$ cat src/rtl/video_timing_if.sv
// Raster timing bundle between video_timing (master) and its consumers
// (video_controller and the output encoder).
interface video_timing_if;
  logic        run;
  logic [11:0] pixel;
  logic [11:0] line;
  logic        line_end;
  logic        frame_end;
  logic        halt;
  logic        hsync;
  logic        vsync;
  logic        de;

  modport master (
    input  run,
    output pixel, line, line_end, frame_end, halt, hsync, vsync, de
  );

  modport slave (
    output run,
    input  pixel, line, line_end, frame_end, halt, hsync, vsync, de
  );
endinterface

$ cat src/rtl/video_timing.sv
// Raster timing generator: pixel/line counters, line/frame strobes, halt,
// and hsync/vsync/de delayed to line up with the downstream pixel pipeline.
module video_timing #(
  parameter int H_ACTIVE   = 1280,
  parameter int H_FP       = 110,
  parameter int H_SYNC     = 40,
  parameter int H_BP       = 220,
  parameter int V_ACTIVE   = 720,
  parameter int V_FP       = 5,
  parameter int V_SYNC     = 5,
  parameter int V_BP       = 20,
  parameter bit HS_POL     = 1'b1,
  parameter bit VS_POL     = 1'b1,
  parameter int SYNC_DELAY = 2
) (
  input logic         clk,
  input logic         rst,
  video_timing_if.master vt
);

  localparam int H_TOTAL = H_ACTIVE + H_FP + H_SYNC + H_BP;
  localparam int V_TOTAL = V_ACTIVE + V_FP + V_SYNC + V_BP;

  localparam logic [11:0] H_LAST     = 12'(H_TOTAL - 1);
  localparam logic [11:0] V_LAST     = 12'(V_TOTAL - 1);
  localparam logic [11:0] H_ACT_LAST = 12'(H_ACTIVE - 1);
  localparam logic [11:0] V_ACT_LAST = 12'(V_ACTIVE - 1);
  localparam logic [11:0] HS_FIRST   = 12'(H_ACTIVE + H_FP);
  localparam logic [11:0] HS_LAST    = 12'(H_ACTIVE + H_FP + H_SYNC - 1);
  localparam logic [11:0] VS_FIRST   = 12'(V_ACTIVE + V_FP);
  localparam logic [11:0] VS_LAST    = 12'(V_ACTIVE + V_FP + V_SYNC - 1);

  typedef enum logic {STOPPED, RUNNING} state_t;

  typedef struct packed {
    logic hs;
    logic vs;
    logic de;
  } sync_t;

  state_t      state_q, state_d;
  logic [11:0] pixel_q, pixel_d;
  logic [11:0] line_q, line_d;
  logic        line_end_q, line_end_d;
  logic        frame_end_q, frame_end_d;
  logic        halt_q, halt_d;
  sync_t       sync_raw;
  sync_t       sync_out;

  // NOTE: sequential state uses non-blocking assignments so every flop
  // samples the pre-edge values regardless of statement order.
  always_ff @(posedge clk or posedge rst) begin
    if (rst) begin
      state_q     <= STOPPED;
      pixel_q     <= '0;
      line_q      <= '0;
      line_end_q  <= 1'b0;
      frame_end_q <= 1'b0;
      halt_q      <= 1'b1;
    end else begin
      state_q     <= state_d;
      pixel_q     <= pixel_d;
      line_q      <= line_d;
      line_end_q  <= line_end_d;
      frame_end_q <= frame_end_d;
      halt_q      <= halt_d;
    end
  end

  // NOTE: every signal gets a default at the top of the block so no path
  // leaves it unassigned, which would otherwise infer a latch.
  always_comb begin
    state_d = state_q;
    pixel_d = pixel_q;
    line_d  = line_q;
    unique case (state_q)
      STOPPED: begin
        pixel_d = '0;
        line_d  = '0;
        if (vt.run) state_d = RUNNING;
      end
      RUNNING: begin
        if (pixel_q == H_LAST) begin
          pixel_d = '0;
          if (line_q == V_LAST) begin
            // run is only honoured here, so a frame is never cut short
            line_d = '0;
            if (!vt.run) state_d = STOPPED;
          end else begin
            line_d = line_q + 12'd1;
          end
        end else begin
          pixel_d = pixel_q + 12'd1;
        end
      end
      default: state_d = STOPPED;
    endcase

    // Strobes are registered from the next coordinates so they align with them
    line_end_d  = (state_d == RUNNING) && (pixel_d == H_LAST);
    frame_end_d = line_end_d && (line_d == V_LAST);
    halt_d      = (state_d == STOPPED);
  end

  always_comb begin
    sync_raw = '0;
    if (state_q == RUNNING) begin
      sync_raw.hs = (pixel_q >= HS_FIRST) && (pixel_q <= HS_LAST);
      sync_raw.vs = (line_q >= VS_FIRST) && (line_q <= VS_LAST);
      sync_raw.de = (pixel_q <= H_ACT_LAST) && (line_q <= V_ACT_LAST);
    end
  end

  // The delay line carries "active" flags; polarity is applied at the pins
  // so a cleared pipeline always means inactive levels.
  if (SYNC_DELAY == 0) begin : g_no_delay
    assign sync_out = sync_raw;
  end else begin : g_delay
    sync_t pipe_q [SYNC_DELAY];
    sync_t pipe_d [SYNC_DELAY];

    always_comb begin
      pipe_d[0] = sync_raw;
      for (int i = 1; i < SYNC_DELAY; i++) pipe_d[i] = pipe_q[i-1];
    end

    always_ff @(posedge clk or posedge rst) begin
      if (rst) begin
        for (int i = 0; i < SYNC_DELAY; i++) pipe_q[i] <= '0;
      end else begin
        pipe_q <= pipe_d;
      end
    end

    assign sync_out = pipe_q[SYNC_DELAY-1];
  end

  assign vt.pixel     = pixel_q;
  assign vt.line      = line_q;
  assign vt.line_end  = line_end_q;
  assign vt.frame_end = frame_end_q;
  assign vt.halt      = halt_q;
  assign vt.hsync     = HS_POL ? sync_out.hs : ~sync_out.hs;
  assign vt.vsync     = VS_POL ? sync_out.vs : ~sync_out.vs;
  assign vt.de        = sync_out.de;

endmodule

$ cat src/flat_wrapper.sv
// flat-port wrapper written by rule: the top's interface ports become plain ports
module video_timing_flat 
#(
  parameter int H_ACTIVE   = 1280,
  parameter int H_FP       = 110,
  parameter int H_SYNC     = 40,
  parameter int H_BP       = 220,
  parameter int V_ACTIVE   = 720,
  parameter int V_FP       = 5,
  parameter int V_SYNC     = 5,
  parameter int V_BP       = 20,
  parameter bit HS_POL     = 1'b1,
  parameter bit VS_POL     = 1'b1,
  parameter int SYNC_DELAY = 2
)
  (clk, rst, vt_run, vt_pixel, vt_line, vt_line_end, vt_frame_end, vt_halt, vt_hsync, vt_vsync, vt_de);
  video_timing_if vt_i ();
  input logic clk;
  input logic rst;
  input wire logic [$bits(vt_i.run)-1:0] vt_run;
  output wire logic [$bits(vt_i.pixel)-1:0] vt_pixel;
  output wire logic [$bits(vt_i.line)-1:0] vt_line;
  output wire logic [$bits(vt_i.line_end)-1:0] vt_line_end;
  output wire logic [$bits(vt_i.frame_end)-1:0] vt_frame_end;
  output wire logic [$bits(vt_i.halt)-1:0] vt_halt;
  output wire logic [$bits(vt_i.hsync)-1:0] vt_hsync;
  output wire logic [$bits(vt_i.vsync)-1:0] vt_vsync;
  output wire logic [$bits(vt_i.de)-1:0] vt_de;
  assign vt_i.run = vt_run;
  assign vt_pixel = vt_i.pixel;
  assign vt_line = vt_i.line;
  assign vt_line_end = vt_i.line_end;
  assign vt_frame_end = vt_i.frame_end;
  assign vt_halt = vt_i.halt;
  assign vt_hsync = vt_i.hsync;
  assign vt_vsync = vt_i.vsync;
  assign vt_de = vt_i.de;
  video_timing #(.H_ACTIVE(H_ACTIVE), .H_FP(H_FP), .H_SYNC(H_SYNC), .H_BP(H_BP), .V_ACTIVE(V_ACTIVE), .V_FP(V_FP), .V_SYNC(V_SYNC), .V_BP(V_BP), .HS_POL(HS_POL), .VS_POL(VS_POL), .SYNC_DELAY(SYNC_DELAY)) u_core (.clk(clk), .rst(rst), .vt(vt_i));
endmodule
$ cat config.mk
export PLATFORM = ihp-sg13g2
export DESIGN_NAME = video_timing_flat
export DESIGN_NICKNAME = d
export VERILOG_FILES = /design/src/rtl/video_timing_if.sv /design/src/rtl/video_timing.sv /design/src/flat_wrapper.sv
export SDC_FILE = /design/constraint.sdc
export NUM_CORES = 1
export LEC_CHECK = 0
export BUFFER_PORTS_ARGS = -buffer_cell sg13g2_buf_2
export CELL_PAD_IN_SITES_DETAIL_PLACEMENT = 2
export CELL_PAD_IN_SITES_GLOBAL_PLACEMENT = 2
export CORE_MARGIN = 18
export CORE_UTILIZATION = 30
export CTS_CLUSTER_SIZE = 7
export DETAILED_ROUTE_END_ITERATION = 10
export GPL_TIMING_DRIVEN = 1
export HOLD_SLACK_MARGIN = 0.06
export PLACE_DENSITY_LB_ADDON = 0.1
export SLEW_MARGIN = 20
export SYNTH_ARGS = -nofsm -noshare
export SYNTH_HDL_FRONTEND = slang
export SYNTH_SLANG_ARGS = --single-unit
$ cat constraint.sdc
create_clock -name clk -period 1.2 [get_ports clk]
set_clock_uncertainty 0.05 [all_clocks]
set_input_delay 0.12 -clock clk [delete_from_list [all_inputs] [get_ports clk]]
set_output_delay 0.12 -clock clk [all_outputs]
set_load 0.02 [all_outputs]
$ cat ihp-sg13g2_excerpts/config.mk
# Some lines of ihp-sg13g2/config.mk
# The design's config.mk overrides what is set with ?=.
export DONT_USE_CELLS += \
sg13g2_lgcp_1 \
sg13g2_sighold \
sg13g2_slgcp_1 \
sg13g2_dfrbp_2
export CORE_MARGIN ?= 17.5
export PLACE_DENSITY ?= 0.65
export MIN_ROUTING_LAYER    ?= Metal2
export MAX_ROUTING_LAYER    ?= Metal5
$ cat ihp-sg13g2_excerpts/tech.lef
# Some lines of ihp-sg13g2/lef/sg13g2_tech.lef
LAYER Metal2
  TYPE ROUTING ;
  DIRECTION VERTICAL ;
  PITCH 0.48 ;
  WIDTH 0.20 ;
END Metal2
LAYER Metal3
  TYPE ROUTING ;
  DIRECTION HORIZONTAL ;
  PITCH 0.42 ;
  WIDTH 0.20 ;
END Metal3
LAYER Metal4
  TYPE ROUTING ;
  DIRECTION VERTICAL ;
  PITCH 0.48 ;
  WIDTH 0.20 ;
END Metal4
LAYER Metal5
  TYPE ROUTING ;
  DIRECTION HORIZONTAL ;
  PITCH 0.42 ;
  WIDTH 0.20 ;
END Metal5
# Some lines of ihp-sg13g2/lef/sg13g2_stdcell.lef
SITE CoreSite
  CLASS CORE ;
  SIZE 0.48 BY 3.78 ;
END CoreSite
$ cat ihp-sg13g2_excerpts/setRC.tcl
# Some lines of ihp-sg13g2/setRC.tcl
# Resistance in kohm and capacitance in pF, per um of wire. Final timing uses extracted values instead.
set_layer_rc -layer Metal2 -resistance 2.53519E-03 -capacitance 1.69121E-04
set_layer_rc -layer Metal3 -resistance 1.54329E-03 -capacitance 1.82832E-04
set_layer_rc -layer Metal4 -resistance 6.31424E-04 -capacitance 1.66454E-04
set_layer_rc -layer Metal5 -resistance 6.84051E-04 -capacitance 8.57431E-05
set_wire_rc -signal -resistance 2.07259E-03 -capacitance 1.73072E-04
set_wire_rc -clock -resistance 2.48603E-03 -capacitance 1.44812E-04
$ cat ihp-sg13g2_excerpts/cells.lib
/* Excerpt of the cell library that the flow read, with its values unchanged. It holds, for a
   selection of cell families, the type with the most instances after synthesis of the first run. It
   also covers part of the worst setup path after synthesis of the first run. Delay tables are given
   for some arcs of that path, cut to the rows and columns near its slews and loads. Where several
   tables fit an arc's edges, the slowest sets its delay; tables that set no delay on this path are
   left out. Everything else is left out. */
/* ihp-sg13g2/lib/sg13g2_stdcell_typ_1p20V_25C.lib */
library (sg13g2_stdcell_typ_1p20V_25C) {
  delay_model : table_lookup;
  capacitive_load_unit (1,pf);
  leakage_power_unit : "1pW";
  time_unit : "1ns";
  voltage_unit : "1V";
  nom_temperature : 25;
  nom_voltage : 1.2;
  operating_conditions (sg13g2_stdcell_typ_1p20V_25C) {
    process : 1;
    temperature : 25;
    voltage : 1.2;
  }
  lu_table_template (TIMING_DELAY_7x7ds1) {
    variable_1 : input_net_transition;
    variable_2 : total_output_net_capacitance;
  }
  cell (sg13g2_buf_4) {
    area : 14.5152;
    pin (X) {
      direction : "output";
      function : "A";
      max_capacitance : 1.2;
      timing () {
        related_pin : "A";
        timing_sense : positive_unate;
        timing_type : combinational;
        cell_fall (TIMING_DELAY_7x7ds1) {
          index_1 ("0.0966, 0.174, 0.3294");
          index_2 ("0.001, 0.0936");
          values ( \
            "0.0998451, 0.165055", \
            "0.124525, 0.191821", \
            "0.159644, 0.231784" \
          );
        }
      }
    }
    pin (A) {
      direction : "input";
      capacitance : 0.00370215;
      rise_capacitance : 0.0038592;
      fall_capacitance : 0.00354511;
    }
  }
  cell (sg13g2_dfrbpq_1) {
    area : 48.9888;
    cell_leakage_power : 510.516;
    pin (Q) {
      direction : "output";
      function : "IQ";
      max_capacitance : 0.3;
      timing () {
        related_pin : "CLK";
        timing_sense : non_unate;
        timing_type : rising_edge;
        cell_rise (TIMING_DELAY_7x7ds1) {
          index_1 ("0.0186, 0.0966");
          index_2 ("0.039, 0.0648");
          values ( \
            "0.264872, 0.336742", \
            "0.303134, 0.374646" \
          );
        }
      }
    }
    pin (CLK) {
      direction : "input";
      capacitance : 0.00276968;
      rise_capacitance : 0.00296935;
      fall_capacitance : 0.00253673;
    }
    pin (D) {
      direction : "input";
      capacitance : 0.00141962;
      rise_capacitance : 0.00140953;
      fall_capacitance : 0.00142972;
    }
    pin (RESET_B) {
      direction : "input";
      capacitance : 0.00508666;
      rise_capacitance : 0.00509659;
      fall_capacitance : 0.00507838;
    }
    ff (IQ,IQN) {
      clear : "RESET_B'";
      clocked_on : "CLK";
      next_state : "D";
    }
  }
  cell (sg13g2_inv_1) {
    area : 5.4432;
    cell_leakage_power : 63.0032;
    pin (Y) {
      direction : "output";
      function : "!(A)";
      max_capacitance : 0.3;
    }
    pin (A) {
      direction : "input";
      capacitance : 0.00286745;
      rise_capacitance : 0.0029192;
      fall_capacitance : 0.00281571;
    }
  }
  cell (sg13g2_mux2_2) {
    area : 19.9584;
    pin (X) {
      direction : "output";
      function : "(!S*A0)+(S*A1)";
      max_capacitance : 0.6;
      timing () {
        related_pin : "S";
        timing_sense : negative_unate;
        timing_type : combinational;
        when : "(A0 * !A1)";
        cell_fall (TIMING_DELAY_7x7ds1) {
          index_1 ("0.0966, 0.174");
          index_2 ("0.001, 0.0468");
          values ( \
            "0.193317, 0.272163", \
            "0.214624, 0.293276" \
          );
        }
      }
    }
    pin (A0) {
      direction : "input";
      capacitance : 0.00277208;
      rise_capacitance : 0.00281155;
      fall_capacitance : 0.0027326;
    }
    pin (A1) {
      direction : "input";
      capacitance : 0.00287527;
      rise_capacitance : 0.00291488;
      fall_capacitance : 0.00283566;
    }
    pin (S) {
      direction : "input";
      capacitance : 0.00504218;
      rise_capacitance : 0.0050886;
      fall_capacitance : 0.00499575;
    }
  }
  cell (sg13g2_nand2_1) {
    area : 7.2576;
    cell_leakage_power : 81.2456;
    pin (Y) {
      direction : "output";
      function : "!(A*B)";
      max_capacitance : 0.3;
    }
    pin (A) {
      direction : "input";
      capacitance : 0.00288593;
      rise_capacitance : 0.00292764;
      fall_capacitance : 0.00284422;
    }
    pin (B) {
      direction : "input";
      capacitance : 0.00297812;
      rise_capacitance : 0.00309603;
      fall_capacitance : 0.0028602;
    }
  }
  cell (sg13g2_nand4_1) {
    area : 10.8864;
    pin (Y) {
      direction : "output";
      function : "!(A*B*C*D)";
      max_capacitance : 0.3;
      timing () {
        related_pin : "B";
        timing_sense : negative_unate;
        timing_type : combinational;
        cell_fall (TIMING_DELAY_7x7ds1) {
          index_1 ("0.174, 0.3294");
          index_2 ("0.001, 0.0234, 0.039");
          values ( \
            "0.115536, 0.311595, 0.435433", \
            "0.142168, 0.366828, 0.495835" \
          );
        }
      }
    }
    pin (A) {
      direction : "input";
      capacitance : 0.00287103;
      rise_capacitance : 0.00290247;
      fall_capacitance : 0.00283958;
    }
    pin (B) {
      direction : "input";
      capacitance : 0.00301034;
      rise_capacitance : 0.00310698;
      fall_capacitance : 0.00291369;
    }
    pin (C) {
      direction : "input";
      capacitance : 0.00302907;
      rise_capacitance : 0.00313842;
      fall_capacitance : 0.00291972;
    }
    pin (D) {
      direction : "input";
      capacitance : 0.00299934;
      rise_capacitance : 0.00312127;
      fall_capacitance : 0.00287742;
    }
  }
  cell (sg13g2_nor2_1) {
    area : 7.2576;
    cell_leakage_power : 82.9235;
    pin (Y) {
      direction : "output";
      function : "!(A+B)";
      max_capacitance : 0.3;
      timing () {
        related_pin : "A";
        timing_sense : negative_unate;
        timing_type : combinational;
        cell_rise (TIMING_DELAY_7x7ds1) {
          index_1 ("0.0186, 0.0966");
          index_2 ("0.001, 0.0234");
          values ( \
            "0.0419479, 0.172917", \
            "0.0656106, 0.20404" \
          );
        }
      }
    }
    pin (A) {
      direction : "input";
      capacitance : 0.00304068;
      rise_capacitance : 0.00301218;
      fall_capacitance : 0.00306918;
    }
    pin (B) {
      direction : "input";
      capacitance : 0.00291906;
      rise_capacitance : 0.00299277;
      fall_capacitance : 0.00284534;
    }
  }
  cell (sg13g2_or4_2) {
    area : 16.3296;
    pin (X) {
      direction : "output";
      function : "(A+B+C+D)";
      max_capacitance : 0.6;
      timing () {
        related_pin : "C";
        timing_sense : positive_unate;
        timing_type : combinational;
        cell_fall (TIMING_DELAY_7x7ds1) {
          index_1 ("0.0186, 0.0966, 0.174");
          index_2 ("0.001, 0.0468");
          values ( \
            "0.211683, 0.317055", \
            "0.237544, 0.34299", \
            "0.261005, 0.366737" \
          );
        }
      }
    }
    pin (A) {
      direction : "input";
      capacitance : 0.00256792;
      rise_capacitance : 0.0025786;
      fall_capacitance : 0.00255723;
    }
    pin (B) {
      direction : "input";
      capacitance : 0.00249513;
      rise_capacitance : 0.00252724;
      fall_capacitance : 0.00246302;
    }
    pin (C) {
      direction : "input";
      capacitance : 0.0024635;
      rise_capacitance : 0.00251222;
      fall_capacitance : 0.00241478;
    }
    pin (D) {
      direction : "input";
      capacitance : 0.00237806;
      rise_capacitance : 0.00248319;
      fall_capacitance : 0.00227294;
    }
  }
  cell (sg13g2_xnor2_1) {
    area : 14.5152;
    cell_leakage_power : 194.767;
    pin (Y) {
      direction : "output";
      function : "!(A^B)";
      max_capacitance : 0.3;
    }
    pin (A) {
      direction : "input";
      capacitance : 0.00562179;
      rise_capacitance : 0.00565498;
      fall_capacitance : 0.0055886;
    }
    pin (B) {
      direction : "input";
      capacitance : 0.00508831;
      rise_capacitance : 0.00510961;
      fall_capacitance : 0.00506701;
    }
  }
}
The excerpt's cells in the synthesized netlist of the first run:

Cells by type
* dfrbpq_1: number 34, total area 1665.6 sq um
* nor2_1: number 30, total area 217.7 sq um
* xnor2_1: number 14, total area 203.2 sq um
* nand2_1: number 14, total area 101.6 sq um
* inv_1: number 12, total area 65.3 sq um
* nand4_1: number 9, total area 98.0 sq um
* buf_4: number 2, total area 29.0 sq um
* mux2_2: number 1, total area 20.0 sq um
* or4_2: number 1, total area 16.3 sq um
* other types (24): number 63, total area 756.6 sq um
* total: number 180, total area 3173.4 sq um

Worst setup path after synthesis of the first run, arc by arc:

Ideal clock, no wire load.

* kind: register to register
* clock arrival at the launching flip-flop: 0.0000 ns

Arcs
* dfrbpq_1: arc CLK->Q, edge in and out rise->rise, input transition 0.0000 ns, load 0.0482 pF, cell delay 0.2815 ns
* nand4_1: arc B->Y, edge in and out rise->fall, input transition 0.2026 ns, load 0.0036 pF, cell delay 0.1433 ns
* buf_4: arc A->X, edge in and out fall->fall, input transition 0.1004 ns, load 0.0260 pF, cell delay 0.1187 ns
* nor2_1: arc A->Y, edge in and out fall->rise, input transition 0.0370 ns, load 0.0133 pF, cell delay 0.1204 ns
* mux2_2: arc S->X, edge in and out rise->fall, input transition 0.1379 ns, load 0.0024 pF, cell delay 0.2071 ns
* or4_2: arc C->X, edge in and out fall->fall, input transition 0.0365 ns, load 0.0085 pF, cell delay 0.2348 ns
* nor4_2: arc C->Y, edge in and out fall->rise, input transition 0.0612 ns, load 0.0014 pF, cell delay 0.1069 ns

* arrival time: 1.2126 ns
* data required time: 1.0131 ns
* setup slack: -0.1995 ns

==> flow_metrics.env, run 1 <==
export IMPL_status="finished, violations left"
export IMPL_violations="negative setup slack"
export IMPL_htreeDepth=3
export IMPL_period_minus_slack_ns=1.433
export IMPL_tap_cells=0
export IMPL_leakage_nw=367.5
export IMPL_synthCells=180
export IMPL_setup_viol=15
export IMPL_crit_slowest_cell="dfrbpq_2"
export IMPL_antenna_found_initial=0
export IMPL_rsz0062_at_grt="yes"
export IMPL_grt_pass1_vias=1906
export IMPL_cp_start_kind="flip-flop"
export IMPL_place_area_mm2=0.003946
export IMPL_crit_chain="or2_1 -> nor4_2 -> buf_2 -> buf_1 -> nand3_1 -> xor2_1 -> or2_2 -> nor4_2"
export IMPL_clkPwrFrac_pct=28.1
export IMPL_min_from="u_core.g_delay.pipe_d[1]"
export IMPL_finalNetCount=309
export IMPL_p_per_area_mw_per_mm2=480.6
export IMPL_p_seq_share_pct=70.6
export IMPL_synth_nets=183
export IMPL_arrival_ns=1.47
export IMPL_critPathMaxStageDelay_ns=0.19
export IMPL_worstHoldPathCells=0
export IMPL_first_pass_iters=4
export IMPL_crit_buf_inv=2
export IMPL_setup_ws_ns=-0.2330
export IMPL_synth_warning_count=1
export IMPL_endpoint_kind="flip-flop"
export IMPL_place_congestion=0.4647
export IMPL_cts_root_buf="buf_4"
export IMPL_cts_sinks=34
export IMPL_yosysUniqueCellTypes=33
export IMPL_grt_pass1_wl_mm=13.08
export IMPL_cpMostUsedCell="nor4_2"
export IMPL_power_mw=2.126
export IMPL_grt_use_total_pct=6.219
export IMPL_final_area_mm2=0.004424
export IMPL_antenna_left=0
export IMPL_crit_type="reg2reg"
export IMPL_hold_viol_final=0
export IMPL_comb_power_share_pct=1.3
export IMPL_r2r_end="u_core.vt.frame_end"
export IMPL_reg2reg_depth=8
export IMPL_n_antenna_cell=0
export IMPL_fmax_ghz=0.6979
export IMPL_drc=0
export IMPL_clk_pin_slew_ns=0.04
export IMPL_rrSetupSlack_ns=-0.23
export IMPL_syn_avg_cell_area_um2=17.63
export IMPL_worst_pin_slew_ns=0.2305
export IMPL_hold_class="reg2reg"
export IMPL_post_route_util_pct=44.02
export IMPL_p_int_mw=1.809
export IMPL_wirelength_mm=8.516
export IMPL_post_route_period_util_pct=119.4
export IMPL_area_growth_syn_to_layout_pct=39.39
export IMPL_drive_above_1_share_pct=30.87
export IMPL_drv_cap=0
export IMPL_crit_path_max_fanout=3
export IMPL_cts_tree="built"
export IMPL_netlist_area_mm2=0.003173
export IMPL_slew_headroom_pct=90.81
export IMPL_drv_slew=0
export IMPL_insertion_delay_ns=0.24
export IMPL_place_hpwl_mm=6.373
export IMPL_ys_seq_area_share_pct=52.49
export IMPL_max_clock_path_buffers=2
export IMPL_whs_ns=0.1453
export IMPL_wire_per_inst_um=27.38
export IMPL_fp_dieH_um=138.9
export IMPL_die_w_um=138.9
export IMPL_num_vias=1701
export IMPL_core_mm2=0.01005
export IMPL_viasPerCell=5.469
export IMPL_swShare_pct=14.87
export IMPL_worst_path_dominant_cell_family="simple AND/OR/NAND/NOR gates"
export IMPL_drv_fanout=0
export IMPL_synth_seq_cells=34
export IMPL_p_switching_mw=0.3161
export IMPL_grt_start_max_net_pins=9
export IMPL_r2r_start="u_core.vt.pixel[8]"
export IMPL_die_area_mm2=0.01928
export IMPL_grt_overflow=0
export IMPL_drt_iter0_drc=65
export IMPL_min_to="u_core.vt.vsync"
export IMPL_ios=33
export IMPL_io_buffers=32
export IMPL_core_rowCount=26
export IMPL_required_ns=1.24
export IMPL_ir_drop_mv=5.863
export IMPL_start_util_pct=31.58
export IMPL_cts_buffers=9
what timing repair did:
| action | CTS | global route |
|---|---|---|
| pin swaps | 14 | 14 |
| setup buffers | 17 | 9 |
| gates resized for setup | 16 | 10 |
| hold buffers | 1 | 0 |
| gates cloned | 0 | 0 |
| endpoints found under the hold margin | 2 | 0 |
| setup endpoints to repair | 20 | 23 |
layout make-up:
class	instances	area, µm²
clock buffers	10	137.9
clock inverters	6	32.66
fillers	685	5625
inverters	12	65.32
multi-input cells	130	1437
flip-flops and latches	34	1691
repair buffers	119	1060
how the worst max path moves through the flow:
| stage | from | end | slack [ns] | cells past startpoint |
|---|---|---|---|---|
| 2_1_floorplan | u_core.vt.pixel[8] | u_core.vt.frame_end | -0.13 | 6 |
| 3_3_place_gp | u_core.vt.pixel[7] | u_core.vt.frame_end | -0.10 | 7 |
| 3_5_place_dp | u_core.vt.pixel[8] | u_core.vt.frame_end | -0.20 | 7 |
| 4_1_cts | u_core.vt.pixel[0] | u_core.vt.frame_end | -0.13 | 7 |
| 5_1_grt | u_core.vt.pixel[8] | u_core.vt.frame_end | -0.31 | 8 |
| 6_report | u_core.vt.pixel[8] | u_core.vt.frame_end | -0.23 | 8 |
sequential cells by signal, summed over array words and instances, names as in the netlist:
| register | cells |
|---|---|
| u_core.vt.vsync | 1 |
| u_core.vt.line | 12 |
| u_core.vt.line_end | 1 |
| u_core.state_q | 1 |
| u_core.vt.halt | 1 |
| u_core.vt.de | 1 |
| u_core.g_delay.pipe_d | 3 |
| u_core.vt.frame_end | 1 |
| u_core.vt.pixel | 12 |
| u_core.vt.hsync | 1 |
kinds of logic after synthesis:
family | count (synthesis) | share of synthesized area [%]
compound gates | 10 | 3.145
xor+xnor | 21 | 9.605
buf+inv | 16 | 4.002
flops | 34 | 52.49
mux | 3 | 1.772
simple gates | 96 | 28.99
cells in the final DEF (no fill, tap or decap), types with 2 or more instances in the layout:
master and n:
nand2b_2 2, buf_2 41, nand2_2 5, nor4_2 6, nor3_1 2, buf_8 6
nor2_2 4, nor2b_1 3, nand3_1 7, buf_4 11, mux2_1 2, nand2_1 10
a21oi_1 4, and2_2 2, xor2_1 7, buf_1 70, xnor2_1 14, nand4_1 9
and2_1 8, nor2_1 26, dfrbpq_2 14, and4_1 2, dfrbpq_1 20, inv_1 18
o21ai_1 4
cell usage after synthesis:
library cell,number,area [µm²]
a21o_1,1,12.70
a21oi_1,4,36.29
a221oi_1,1,14.52
and2_1,10,90.72
and3_1,1,12.70
and4_1,2,29.03
and4_2,1,16.33
buf_2,1,9.072
buf_4,2,29.03
buf_8,1,23.59
dfrbpq_1,34,1666
inv_1,12,65.32
mux2_1,2,36.29
mux2_2,1,19.96
nand2_1,14,101.6
nand2_2,1,10.89
nand2b_1,2,18.14
nand2b_2,1,14.52
nand3_1,7,63.50
nand3b_1,1,12.70
nand4_1,9,97.98
nor2_1,30,217.7
nor2b_1,3,27.22
nor3_1,3,27.22
nor4_1,2,21.77
nor4_2,5,108.9
o21ai_1,4,36.29
or2_1,1,9.072
or2_2,1,10.89
or3_1,1,12.70
or4_2,1,16.33
xnor2_1,14,203.2
xor2_1,7,101.6
metrics by stage:
step | setup TNS (ns) | setup WS (ns) | cells
2_1_floorplan | -0.1787 | -0.1280 | 180
3_3_place_gp | -0.4946 | -0.1045 | 272
3_5_place_dp | -0.9078 | -0.2004 | 272
4_1_cts | -0.6089 | -0.1284 | 306
5_1_grt | -2.883 | -0.3148 | 311
6_report | -1.552 | -0.2330 | 311
layer usage:
metal   vias up  wire length (µm)  track usage (%)
Metal5        -                 0                0
Metal1      893                 -                -
Metal3       21              3733            10.19
Metal4        0               153                0
Metal2      787              4629            15.31
power by group through the flow:
stage                     sequential [mW]  clock [mW]  combinational (mW)
final                                1.50       0.598              0.0277
after global routing                 1.50       0.673              0.0305
after CTS                            1.50       0.617              0.0282
after detailed placement             1.52           0              0.0262
after global placement               1.52           0              0.0252
after floorplan                      1.52           0              0.0111
worst register-to-register path, stage delays in order (launching register included):
cell and delay (ns):
dfrbpq_2 0.19, or2_1 0.14, nor4_2 0.18, buf_2 0.13, buf_1 0.08, nand3_1 0.11, xor2_1 0.12, or2_2 0.16
nor4_2 0.13
Power figures use the tool's default switching activity.
==> run 2: changes to the inputs <==
MAX_ROUTING_LAYER = Metal4   (was not set)
==> run 2 against run 1 <==
Via count grew 0.18%. Count of clock-buffer cells in the layout is the same. Non-clock buffer count is the same. Final area is the same. Global-route usage grew 2.5 points. Sequential power is essentially flat. Largest power group unchanged. Total power is essentially flat. Maximum frequency is essentially flat. The run still ends with negative setup slack unresolved. Worst hold slack is essentially flat. Register-to-register slack is essentially flat.
==> flow_metrics.env, run 2 (synthesized netlist as in run 1, its figures left out) <==
export IMPL_status="finished, violations left"
export IMPL_violations="negative setup slack"
export IMPL_leakage_nw=367.5
export IMPL_antenna_left=0
export IMPL_tap_cells=0
export IMPL_cts_tree="built"
export IMPL_drv_cap=0
export IMPL_ios=33
export IMPL_cts_sinks=34
export IMPL_antenna_found_initial=0
export IMPL_core_mm2=0.01005
export IMPL_wirelength_mm=8.489
export IMPL_period_minus_slack_ns=1.432
export IMPL_nFillCells=685
export IMPL_ir_drop_mv=5.852
export IMPL_crit_chain="or2_1 -> nor4_2 -> buf_2 -> buf_1 -> nand3_1 -> xor2_1 -> or2_2 -> nor4_2"
export IMPL_final_common_cell="buf_1"
export IMPL_post_route_util_pct=44.02
export IMPL_hold_viol_final=0
export IMPL_crit_path_max_fanout=3
export IMPL_rrSetupSlack_ns=-0.23
export IMPL_htreeDepth=3
export IMPL_wire_per_inst_um=27.30
export IMPL_start_util_pct=31.58
export IMPL_grt_overflow=0
export IMPL_drv_fanout=0
export IMPL_clk_pin_slew_ns=0.04
export IMPL_grt_start_max_net_pins=9
export IMPL_die_w_um=138.9
export IMPL_critPathMaxStageDelay_ns=0.19
export IMPL_place_congestion=0.5733
export IMPL_grt_use_total_pct=8.696
export IMPL_fp_dieH_um=138.9
export IMPL_regArea_mm2=0.001691
export IMPL_arrival_ns=1.48
export IMPL_grt_pass1_wl_mm=13.13
export IMPL_drc=0
export IMPL_n_antenna_cell=0
export IMPL_post_route_period_util_pct=119.3
export IMPL_final_cell_mix="buf_1 (70), buf_2 (41), nor2_1 (26)"
export IMPL_die_area_mm2=0.01928
export IMPL_num_vias=1704
export IMPL_crit_slowest_cell="dfrbpq_2"
export IMPL_max_clock_path_buffers=2
export IMPL_required_ns=1.24
export IMPL_area_growth_syn_to_layout_pct=39.39
export IMPL_first_pass_iters=4
export IMPL_setup_ws_ns=-0.2316
export IMPL_setup_viol=15
export IMPL_core_rowCount=26
export IMPL_cts_buffers=9
export IMPL_multi_input_area_mm2=0.001437
export IMPL_cpMostUsedCell="nor4_2"
export IMPL_endpoint_kind="flip-flop"
export IMPL_final_area_mm2=0.004424
export IMPL_io_buffers=32
export IMPL_place_hpwl_mm=6.373
export IMPL_p_per_area_mw_per_mm2=480.8
export IMPL_power_mw=2.127
export IMPL_cts_root_buf="buf_4"
export IMPL_grt_pass1_vias=1911
export IMPL_drt_iter0_drc=79
export IMPL_hold_class="reg2reg"
export IMPL_finalNetCount=309
export IMPL_worst_pin_slew_ns=0.2320
export IMPL_cp_start_kind="flip-flop"
export IMPL_insertion_delay_ns=0.24
export IMPL_drv_slew=0
export IMPL_slew_headroom_pct=90.75
export IMPL_rsz0062_at_grt="yes"
export IMPL_place_area_mm2=0.003946
export IMPL_crit_type="reg2reg"
export IMPL_finalSetupTns_ns=-1.516
export IMPL_fmax_ghz=0.6985
export IMPL_viasPerCell=5.479
export IMPL_drive_above_1_share_pct=30.87
-- run 2: critical path, delay by kind of cell, from the launching register on --
kind                      cells  cell delay (ns)
and+or+nand+nor               5             0.72
xor gates and xnor gates      1             0.12
buffers and inverters         2             0.21
DFF                           1             0.19
-- run 2: final timing paths --
kind | start | to | depth (start not counted)
setup / recovery | u_core.vt.pixel[8] | u_core.vt.frame_end | 8
hold / removal | u_core.g_delay.pipe_d[1] | u_core.vt.vsync | 0
setup reg to reg | u_core.vt.pixel[8] | u_core.vt.frame_end | 8
hold reg to reg | u_core.g_delay.pipe_d[1] | u_core.vt.vsync | 0
max in group asynchronous | rst | u_core.vt.pixel[2] | 3
min in group asynchronous | rst | u_core.vt.pixel[6] | 2
-- run 2: repair_timing --
item,in CTS,in global routing
hold buffers,1,0
gates resized for setup,16,10
endpoints found under the hold margin,2,0
setup buffers,17,9
pin swaps,14,14
setup endpoints to repair,20,23
-- run 2: power by group --
part           switching (mW)  total, mW  internal [mW]
Sequential                  0       1.50           1.50
Combinational          0.0170     0.0277         0.0106
Clock                   0.300      0.599          0.299
-- run 2: through the flow --
| step | hold WS, ns | std cells | setup slack, ns |
|---|---|---|---|
| after CTS | 0.1464 | 306 | -0.1284 |
| final | 0.1452 | 311 | -0.2316 |
| after global routing | 0.1523 | 311 | -0.3148 |
| after global placement | 0.1349 | 272 | -0.1045 |
| after detailed placement | 0.1356 | 272 | -0.2004 |
| after floorplan | 0.1336 | 180 | -0.1280 |
-- run 2: layout make-up --
| class | instances | share of cell area [%] |
|---|---|---|
| multi-input combinational | 130 | 32.49 |
| timing repair buffer | 119 | 23.95 |
| clock buffer | 10 | 3.117 |
| clock inverter | 6 | 0.7383 |
| sequential | 34 | 38.23 |
| inverter | 12 | 1.477 |
-- run 2: metal layers --
layer	routed length (µm)	global-route usage (%)
Metal2	4563	15.46
Metal3	3709	10.15
Metal4	216	0
Metal5	0	-
==> run 3: changes to the inputs <==
RECOVER_POWER = 100   (was not set)
==> run 3 against run 2 <==
The flow still finishes with violations (negative setup slack). Sequential share of layout area up 0.67 points. Highest routed layer unchanged. Clock power hardly changed. Register-to-register slack barely moved. Via count rose by 0.18%. Routed wire length down 0.52%.
==> flow_metrics.env, run 3 (synthesized netlist as in run 1, its figures left out) <==
export IMPL_io_buffers=32
export IMPL_worst_pin_slew_ns=0.2126
export IMPL_drt_iter0_drc=80
export IMPL_required_ns=1.24
export IMPL_r2r_start="u_core.vt.pixel[8]"
export IMPL_drive_above_1_share_pct=19.61
export IMPL_fp_dieH_um=138.9
export IMPL_violations="negative setup slack"
export IMPL_whs_ns=0.1452
export IMPL_viasPerCell=5.489
export IMPL_grt_overflow=0
export IMPL_clk_pin_slew_ns=0.04
export IMPL_status="finished, violations left"
export IMPL_cts_buffers=9
export IMPL_hold_viol_final=0
export IMPL_critPathMaxStageDelay_ns=0.19
export IMPL_wirelength_metal2_mm=4.527
export IMPL_fmax_ghz=0.6982
export IMPL_first_pass_iters=4
export IMPL_final_common_cell="buf_1"
export IMPL_arrival_ns=1.48
export IMPL_die_area_mm2=0.01928
export IMPL_grt_start_max_net_pins=9
export IMPL_crit_start="u_core.vt.pixel[8]"
export IMPL_start_util_pct=31.58
export IMPL_die_w_um=138.9
export IMPL_antenna_left=0
export IMPL_drv_fanout=0
export IMPL_place_hpwl_mm=6.373
export IMPL_grt_pass1_wl_mm=13.13
export IMPL_setup_ws_ns=-0.2322
export IMPL_finalNetCount=309
export IMPL_post_route_util_pct=43.17
export IMPL_core_rowCount=26
export IMPL_ios=33
export IMPL_period_minus_slack_ns=1.432
export IMPL_leakage_nw=367.5
export IMPL_drv_slew=0
export IMPL_ir_drop_mv=5.823
export IMPL_crit_chain="or2_1 -> nor4_2 -> buf_2 -> buf_1 -> nand3_1 -> xor2_1 -> or2_2 -> nor4_2"
export IMPL_post_route_period_util_pct=119.4
export IMPL_num_vias=1707
export IMPL_cp_start_kind="flip-flop"
export IMPL_drc=0
export IMPL_core_mm2=0.01005
export IMPL_crit_type="reg2reg"
export IMPL_crit_slowest_cell="dfrbpq_2"
export IMPL_endpoint_kind="flip-flop"
export IMPL_grt_use_total_pct=8.696
export IMPL_p_per_area_mw_per_mm2=488.7
export IMPL_wirelength_mm=8.445
export IMPL_grt_pass1_vias=1911
export IMPL_antenna_found_initial=0
export IMPL_slew_headroom_pct=91.52
export IMPL_area_growth_syn_to_layout_pct=36.71
export IMPL_tap_cells=0
export IMPL_cts_sinks=34
export IMPL_max_clock_path_buffers=2
export IMPL_final_cell_mix="buf_1 (102), nor2_1 (27), dfrbpq_1 (22)"
export IMPL_wire_per_inst_um=27.15
export IMPL_routed_wl_metal3_mm=3.715
export IMPL_cts_root_buf="buf_4"
export IMPL_place_congestion=0.5733
export IMPL_hold_class="reg2reg"
export IMPL_insertion_delay_ns=0.24
export IMPL_setup_viol=15
export IMPL_crit_path_max_fanout=3
export IMPL_min_from="u_core.g_delay.pipe_d[1]"
export IMPL_drv_cap=0
export IMPL_n_antenna_cell=0
export IMPL_cts_tree="built"
export IMPL_wl_metal4_um=202
export IMPL_cpMostUsedCell="nor4_2"
export IMPL_htreeDepth=3
export IMPL_rsz0062_at_grt="yes"
==> run 3: worst paths after layout <==
check                                           end  slack [ns]  depth (start not counted)
setup / recovery                u_core.vt.frame_end       -0.23                          8
hold / removal                      u_core.vt.vsync        0.15                          0
setup reg to reg                u_core.vt.frame_end       -0.23                          8
hold reg to reg                     u_core.vt.vsync        0.15                          0
max in group asynchronous  u_core.g_delay.pipe_d[0]        0.36                          4
min in group asynchronous        u_core.vt.pixel[6]        0.21                          2
==> run 3: critical path: cells and delay by family (launching register included) <==
kind                      cells  cell delay (ns)
xor gates and xnor gates      1             0.12
buffers and inverters         2             0.21
DFF                           1             0.19
and+or+nand+nor               5             0.72
==> run 3: timing repair <==
| item | 4_1_cts | 5_1_grt |
|---|---|---|
| setup buffers | 17 | 9 |
| pin swaps | 14 | 14 |
| hold buffers | 1 | 0 |
| resized for setup | 16 | 10 |
| setup endpoints to repair | 20 | 23 |
| hold endpoints to repair | 2 | 0 |
==> run 3: final cells by class <==
cell class | instances | area [µm²]
fill | 702 | 5710
multi-input combinational | 130 | 1433
inverter | 12 | 65.32
clock inverter | 6 | 32.66
timing repair buffer | 119 | 981.6
sequential | 34 | 1687
clock buffer | 10 | 137.9
==> run 3: layer usage <==
| layer | vias up | global-route usage, % | share of wire (%) |
|---|---|---|---|
| Metal1 | 892 | - | - |
| Metal3 | 27 | 10.15 | 44 |
| Metal4 | 0 | 0 | 2.4 |
| Metal2 | 788 | 15.46 | 54 |
| Metal5 | - | - | 0 |
==> run 3: per-stage QoR <==
step,power [mW],instances,setup WS (ns),area (µm²),setup TNS (ns)
floorplan,1.529,180,-0.1280,3201,-0.1787
global placement,1.543,272,-0.1045,3946,-0.4946
detailed placement,1.544,272,-0.2004,3946,-0.9078
CTS,2.144,306,-0.1284,4347,-0.6089
global route,2.194,311,-0.3148,4338,-2.947
finish,2.120,311,-0.2322,4338,-1.528
==> run 3: power by group <==
group | internal, mW | switching, mW
clock network | 0.299 | 0.300
logic | 0.00693 | 0.0165
registers | 1.50 | 0
